===== src/rtl/inst_fetch_queue.sv =====
// inst_fetch_queue: in-order instruction FIFO that stamps each accepted word with its fetch PC.
// Revision 1.0 - initial release.
`timescale 1ns/1ps
`default_nettype none

module inst_fetch_queue #(
  parameter int               XLEN     = 64,
  parameter int               ILEN     = 32,
  parameter int               DEPTH    = 4,
  parameter logic [XLEN-1:0]  RESET_PC = '0
) (
  input  logic                     clk,
  input  logic                     rst_n,
  input  logic                     in_valid,
  output logic                     in_ready,
  input  logic [ILEN-1:0]          in_instr,
  output logic                     out_valid,
  input  logic                     out_ready,
  output logic [ILEN-1:0]          out_instr,
  output logic [XLEN-1:0]          out_pc,
  input  logic                     redirect_valid,
  input  logic [XLEN-1:0]          redirect_pc,
  output logic [XLEN-1:0]          fetch_pc,
  output logic [$clog2(DEPTH):0]   count
);

  localparam int              AW   = $clog2(DEPTH);
  localparam int              CW   = AW + 1;
  localparam logic [CW-1:0]   FULL = CW'(DEPTH);

  logic [ILEN-1:0] instr_mem [DEPTH];
  logic [XLEN-1:0] pc_mem    [DEPTH];
  logic [AW-1:0]   rd_ptr;
  logic [AW-1:0]   wr_ptr;
  logic            enq;
  logic            deq;

  // Redirect targets are word aligned; the low bits are intentionally dropped.
  logic unused_redirect_bits;
  assign unused_redirect_bits = &{1'b0, redirect_pc[1:0]};

  assign in_ready  = (count != FULL) && !redirect_valid;
  assign out_valid = (count != '0);
  assign enq       = in_valid && in_ready;
  assign deq       = out_valid && out_ready;
  assign out_instr = out_valid ? instr_mem[rd_ptr] : '0;
  assign out_pc    = out_valid ? pc_mem[rd_ptr]    : '0;

  always_ff @(posedge clk) begin
    if (enq) begin
      instr_mem[wr_ptr] <= in_instr;
      pc_mem[wr_ptr]    <= fetch_pc;
    end
  end

  always_ff @(posedge clk) begin
    if (!rst_n) begin
      count    <= '0;
      rd_ptr   <= '0;
      wr_ptr   <= '0;
      fetch_pc <= RESET_PC;
    end else if (redirect_valid) begin
      // A same-cycle dequeue is still consumed by the datapath; the flush wins.
      count    <= '0;
      rd_ptr   <= '0;
      wr_ptr   <= '0;
      fetch_pc <= {redirect_pc[XLEN-1:2], 2'b00};
    end else begin
      if (enq) begin
        wr_ptr   <= wr_ptr + AW'(1);
        fetch_pc <= fetch_pc + XLEN'(4);
      end
      if (deq) begin
        rd_ptr <= rd_ptr + AW'(1);
      end
      case ({enq, deq})
        2'b10:   count <= count + CW'(1);
        2'b01:   count <= count - CW'(1);
        default: count <= count;
      endcase
    end
  end

endmodule

`default_nettype wire

===== config.mk =====
export PLATFORM = ihp-sg13g2
export DESIGN_NAME = inst_fetch_queue
export DESIGN_NICKNAME = d
export VERILOG_FILES = /design/src/rtl/inst_fetch_queue.sv
export SDC_FILE = /design/constraint.sdc
export NUM_CORES = 1
export LEC_CHECK = 0
export BUFFER_PORTS_ARGS = -buffer_cell sg13g2_buf_1
export CAP_MARGIN = 30
export CORE_UTILIZATION = 55
export DETAILED_ROUTE_END_ITERATION = 12
export HOLD_SLACK_MARGIN = 0.08
export PLACE_DENSITY = 0.78
export SYNTH_ARGS = -nofsm -noshare
export SYNTH_HDL_FRONTEND = slang
export SYNTH_SLANG_ARGS = --single-unit

===== constraint.sdc =====
create_clock -name clk -period 2.8 [get_ports clk]
set_input_delay 0.56 -clock clk [delete_from_list [all_inputs] [get_ports clk]]
set_output_delay 0.56 -clock clk [all_outputs]
set_load 0.05 [all_outputs]

==> results of run 1 <==
[metal layers]
layer,wire [um],track usage,up-vias
Metal3,36300,0.178,428
Metal4,3090,0.00603,4
Metal2,43700,0.282,7190
Metal5,12,0,-
Metal1,-,-,7860
[power by group through the flow]
stage / Combinational (mW) / Sequential [mW] / Clock, mW
after floorplan: 0.814 / 9.54 / 0
after global placement: 1.07 / 9.52 / 0
after detailed placement: 1.10 / 9.54 / 0
after CTS: 1.11 / 9.47 / 4.93
after global routing: 1.21 / 9.50 / 5.15
final: 1.12 / 9.47 / 4.91
[cell type report]
class | count | area (um2) | share of cell area
tie cells | 451 | 3270 | 0.0686
inverters | 18 | 98.0 | 0.00205
clock buffers | 65 | 2750 | 0.0577
flip-flops and latches | 447 | 21900 | 0.459
multi-input cells | 1056 | 15900 | 0.334
repair buffers | 493 | 3770 | 0.0790
clock inverters | 1 | 5.44 | 0.000114
[stage by stage]
step / total power, mW / cell area [um2] / instances / util
after floorplan: 10.3 / 43700 / 2190 / -
final: 15.5 / 47700 / 2531 / 0.657
after global routing: 15.9 / 47700 / 2531 / 0.657
after detailed placement: 10.6 / 45000 / 2465 / 0.619
after CTS: 15.5 / 47700 / 2531 / 0.657
after global placement: 10.6 / 45000 / 2465 / 0.619
[cells in the mapped netlist, drive strengths merged]
cell type and n:
and3 15, mux2 358, buf 218, a21o 8, o21ai 68, and4 12, xor2 7, nor2b 19
and2 106, nand3 45, a221oi 4, dfrbpq 447, nand2 74, nor3 13, xnor2 6, tielo 1
or3 2, nand2b 16, mux4 94, a22oi 49, inv 18, nor2 32, nand4 36, nand3b 3
a21oi 53, or4 13, nor4 20, or2 3, tiehi 1
[flip-flops by register name (all words and copies together), names as in the netlist, named ones only]
| signal | flops |
|---|---|
| count | 3 |
| rd_ptr | 2 |
| instr_mem | 128 |
| wr_ptr | 2 |
| fetch_pc | 62 |
| pc_mem | 248 |
[worst min path at each step]
stage | to | depth (start not counted)
floorplan | pc_mem[2][13] | 2
global placement | pc_mem[3][9] | 2
detailed placement | pc_mem[3][49] | 2
CTS | pc_mem[3][49] | 2
global route | pc_mem[2][34] | 2
finish | pc_mem[3][49] | 2
[critical path: stages, from the launching register on]
cell and delay [ns]:
dfrbpq_1 0.39, buf_4 0.25, buf_1 0.30, mux4_1 0.32, and2_1 0.08, buf_1 0.18
[cell families (layout without fill, tap and decap cells)]
| logic type | after synthesis | in the layout |
|---|---|---|
| DFF | 447 | 447 |
| muxes | 452 | 452 |
| xor gates and xnor gates | 13 | 13 |
| and+or+nand+nor | 409 | 409 |
| AOI/OAI and AO/OA | 182 | 182 |
| other | 2 | 451 |
| buffers and inverters | 236 | 577 |
[cells in the final DEF (no fill, tap or decap), types with 19 or more instances in the layout]
cell type / n
inv_1: 19
dfrbpq_1: 447
and2_1: 106
buf_1: 467
mux2_1: 356
mux4_1: 94
a21oi_1: 52
a22oi_1: 49
nand2_1: 73
nand4_1: 36
nor2b_1: 19
tiehi: 447
buf_16: 56
o21ai_1: 68
nor2_1: 31
nand3_1: 45
==> impl_metrics.csv, run 1 <==
group,metric,value,unit
global_route,antenna_found_initial,0,
power_and_ir_drop,power_frac_clock,0.317,
timing,relSlewSlack,0.711,
clocking,cts_max_level,3,
placed_design,gp_congestion,0.543,
floorplan,boundaryPins,266,
synth,synth_area,40500,um2
layout,diodes,0,
timing,fmax,0.411,GHz
synth,synth_area_per_cell,23.2,um2
power_and_ir_drop,swShare,0.167,
timing,drv_fanout,0,
critical_path,ff2ff_path_depth,6,
critical_path,cp-start-kind,"register",
floorplan,die_x,306,um
layout,fin_nets,2633,
layout,drive_gt1_frac,0.0395,
timing,clock_skew,0.0120,ns
synth,synth_seq_cells,447,
detailed_routing,routed_via_density,6.12,
timing,setup-violations-final,0,
layout,fillers,3322,
global_route,grt_pass1_vias,16375,
critical_path,endpoint,"out_instr[5]",
synth,synth-compound-area-share,0.0443,
global_route,grtUsageTotal,0.114,
clocking,cts_root_buf,"buf_8",
critical_path,r2r_slack,0.71,ns
clocking,numCtsBuffers,65,
detailed_routing,vias,15482,
floorplan,tapCellCount,0,
placed_design,place_ws,0.483,ns
flow_run,drv_cap,0,
critical_path,cp.required,2.24,ns
run_status,status,"finished, final reports clean",
floorplan,fp.dieH,306,um
power_and_ir_drop,p_leak,1870,nW
timing,setup_tns,0,ns
power_and_ir_drop,intPower,12.9,mW
floorplan,dieArea,93800,um2
synth,synth_top_area_cell,"dfrbpq_1",
critical_path,setup.worst_path.class,"register to primary output",
clocking,cts_tree,"built",
synth,yosys-mux-area-fraction,0.249,
synth,yosys.area_share.simple,0.0957,
synth,ys_seq_area_frac,0.541,
critical_path,r2r-start,"fetch_pc[5]",
synth,yosysTopAreaCellShare,0.541,
power_and_ir_drop,irDropWorstVdd,0.0140,V
critical_path,cp.arrival,1.87,ns
synth,yosysWarnings,1,
synth,synth_comb_area_leader,"multiplexers",
detailed_routing,drt_iter0_markers,852,
timing,hold_viol,0,
worst_hold_path,hold_start,"pc_mem[3][49]",
timing,whs,0.285,ns
clocking,ctsResizeCount,0,
placed_design,dp_hpwl,65.7,mm
timing,tightest_slew,0.725,ns
clocking,cts_hold_buf,0,
worst_hold_path,hp-class,"register to register",
detailed_routing,firstDrtPassIters,5,
synth,synthXorXnorAreaFrac,0.00466,
power_and_ir_drop,p_sw,2.59,mW
global_route,grt_pass1_wl,125,mm
detailed_routing,wl_per_cell,32.8,um
critical_path,end_kind,"primary output",
clocking,cts_setup_buffers,0,
floorplan,start_util,0.557,
synth,synth_cells,1741,
power_and_ir_drop,seq_power_share,0.611,
detailed_routing,wl,83.1,mm
timing,drv_slew,0,
critical_path,regToRegEndpoint,"fetch_pc[45]",
detailed_routing,ant_nets,0,
timing,fin_crit,2.43,ns
clocking,clk_latency,0.36,ns
power_and_ir_drop,power_density,325,nW/um2
timing,finalCritPeriodShare,0.869,
layout,area_growth,18.0,%
critical_path,crit_fanout,8,
clocking,cts.sinks,447,
floorplan,core,72700,um2
placed_design,io_buffers,259,
timing,rsz0062_at_grt,"no",
timing,layout_setup_ws,0.367,ns
clocking,clk_path_buf_depth,3,
synth,synth_cell_type_count,39,
global_route,grt-ovfl-total,0,
global_route,grt_max_degree,9,
clocking,clk_pin_slew,0.03,ns
synth,synth_area_leaders,"dfrbpq_1 54%, mux2_1 16%, mux4_1 8.9%, and2_1 2.4%, buf_1 1.7%",
floorplan,rows,71,
detailed_routing,route.detailed.drc,0,
power_and_ir_drop,comb_power_share,0.072,
No activity file was read; power rests on OpenSTA's default activity.
==> inputs of run 2 (changes only) <==
- CTS_BUF_LIST: not set -> sg13g2_buf_8
==> impl_metrics.csv, run 2 (same netlist as run 1, synthesis figures left out) <==
group,metric,value,unit
run_status,status,"finished, final reports clean",
flow_run,drv_cap,0,
timing,fin_crit,2.40,ns
global_route,grt_pass1_vias,16320,
layout,multi_input_area,15900,um2
layout,largest_reg_flops,248,
layout,area_growth,15.0,%
floorplan,tapCellCount,0,
layout,biggestRegsByFlops,"pc_mem (248), instr_mem (128), fetch_pc (62)",
clocking,cts.sinks,447,
critical_path,path_buf_inv,3,
floorplan,fp.dieH,306,um
worst_hold_path,hp-class,"register to register",
detailed_routing,drt_iter0_markers,834,
placed_design,dp_cells,2465,
critical_path,cp.arrival,1.84,ns
critical_path,path_common_cell,"buf_1",
timing,clock_skew,0.0117,ns
timing,layout_setup_ws,0.404,ns
power_and_ir_drop,power_density,297,nW/um2
layout,fillers,3447,
layout,final_common_cell,"buf_1",
detailed_routing,routed_via_density,6.09,
global_route,grt_max_degree,9,
layout,fin_area,46500,um2
layout,layout.cells.non_filler,2531,
clocking,clk_latency,0.32,ns
floorplan,core,72700,um2
detailed_routing,vias,15405,
critical_path,crit_fanout,8,
critical_path,cp_slowest_stage_delay,0.39,ns
floorplan,die_x,306,um
placed_design,place_ws,0.483,ns
layout,mostFrequentLayoutCells,"467 x buf_1, 447 x dfrbpq_1, 447 x tiehi, 356 x mux2_1, 106 x and2_1",
clocking,cts_setup_buffers,0,
detailed_routing,wl_metal3,36.2,mm
layout,fin_nets,2633,
timing,setup-violations-final,0,
critical_path,cp_top_family,"buffers and inverters",
critical_path,cp-start-kind,"register",
clocking,cts_tree,"built",
timing,setup_tns,0,ns
detailed_routing,firstDrtPassIters,5,
global_route,grt_pass1_wl,125,mm
floorplan,dieArea,93800,um2
critical_path,end_kind,"primary output",
placed_design,gp_congestion,0.543,
power_and_ir_drop,p_leak,1900,nW
timing,tightest_slew,0.698,ns
clocking,cts_max_level,3,
placed_design,dpl_cell_area,45000,um2
clocking,cts_root_buf,"buf_8",
critical_path,crit_chain,"buf_4 > buf_1 > mux4_1 > and2_1 > buf_1",
detailed_routing,routedLengthmetal2,43.9,mm
detailed_routing,wl_per_cell,32.8,um
layout,largest_register,"pc_mem",
power_and_ir_drop,power.total,13.8,mW
critical_path,setup.worst_path.class,"register to primary output",
critical_path,slowest_stage,"dfrbpq_1",
detailed_routing,ant_nets,0,
layout,seqCellArea,21900,um2
clocking,clk_path_buf_depth,3,
floorplan,rows,71,
timing,rsz0062_at_grt,"no",
clocking,cts_hold_buf,0,
layout,drive_gt1_frac,0.0395,
timing,drv_slew,0,
floorplan,start_util,0.557,
placed_design,io_buffers,259,
detailed_routing,routed-wl-metal4,2.77,mm
global_route,grtUsageTotal,0.114,
detailed_routing,route.detailed.drc,0,
power_and_ir_drop,irDropWorstVdd,0.0105,V
clocking,clk_pin_slew,0.03,ns
clocking,ctsResizeCount,0,
floorplan,boundaryPins,266,
layout,diodes,0,
global_route,grt-ovfl-total,0,
timing,relSlewSlack,0.722,
clocking,numCtsBuffers,65,
timing,drv_fanout,0,
timing,hold_viol,0,
global_route,antenna_found_initial,0,
detailed_routing,wl,82.9,mm
timing,finalCritPeriodShare,0.856,
placed_design,dp_hpwl,65.7,mm
critical_path,cp.required,2.24,ns
timing,fmax,0.417,GHz
run 2: changes by cell type in the layout (fill, tap and decap cells not counted):
| cell | before | now |
|---|---|---|
| buf_16 | 56 | 0 |
| buf_8 | 18 | 74 |
run 2: layout make-up:
class                   count  area share
clock buffers              65      0.0330
flip-flops and latches    447       0.471
repair buffers            493      0.0811
inverters                  18     0.00211
tie cells                 451      0.0704
clock inverters             1    0.000117
multi-input cells        1056       0.343
run 2: worst paths after layout:
kind | start | slack (ns) | depth (start not counted) | end
min reg2reg | pc_mem[3][49] | 0.29 | 2 | pc_mem[3][49]
max reg2reg | fetch_pc[5] | 0.73 | 6 | fetch_pc[45]
max | register | 0.40 | 5 | out_instr[5]
min | pc_mem[3][49] | 0.29 | 2 | pc_mem[3][49]
run 2: through the flow:
stage               utilization  hold slack (ns)
finish                    0.640            0.286
global placement          0.619            0.271
floorplan                     -            0.262
CTS                       0.640            0.285
detailed placement        0.619            0.276
global route              0.640            0.303
run 2: worst reg2reg max path: stages, from the launching register on:
cell,delay (ns)
dfrbpq_1,0.25
nand4_1,0.35
nor4_1,0.66
buf_2,0.27
nand4_1,0.18
xor2_1,0.14
o21ai_1,0.09
run 2: power breakdown:
part	switching, mW	internal (mW)
sequential	0.196	9.26
clock	1.54	1.71
combinational	0.602	0.515
total	2.33	11.5
run 2: per-layer routing:
layer | share of wire | track usage | up-vias
Metal3 | 0.44 | 0.178 | 399
Metal1 | - | - | 7850
Metal5 | 0.00033 | 0 | -
Metal4 | 0.033 | 0.00544 | 4
Metal2 | 0.53 | 0.281 | 7152
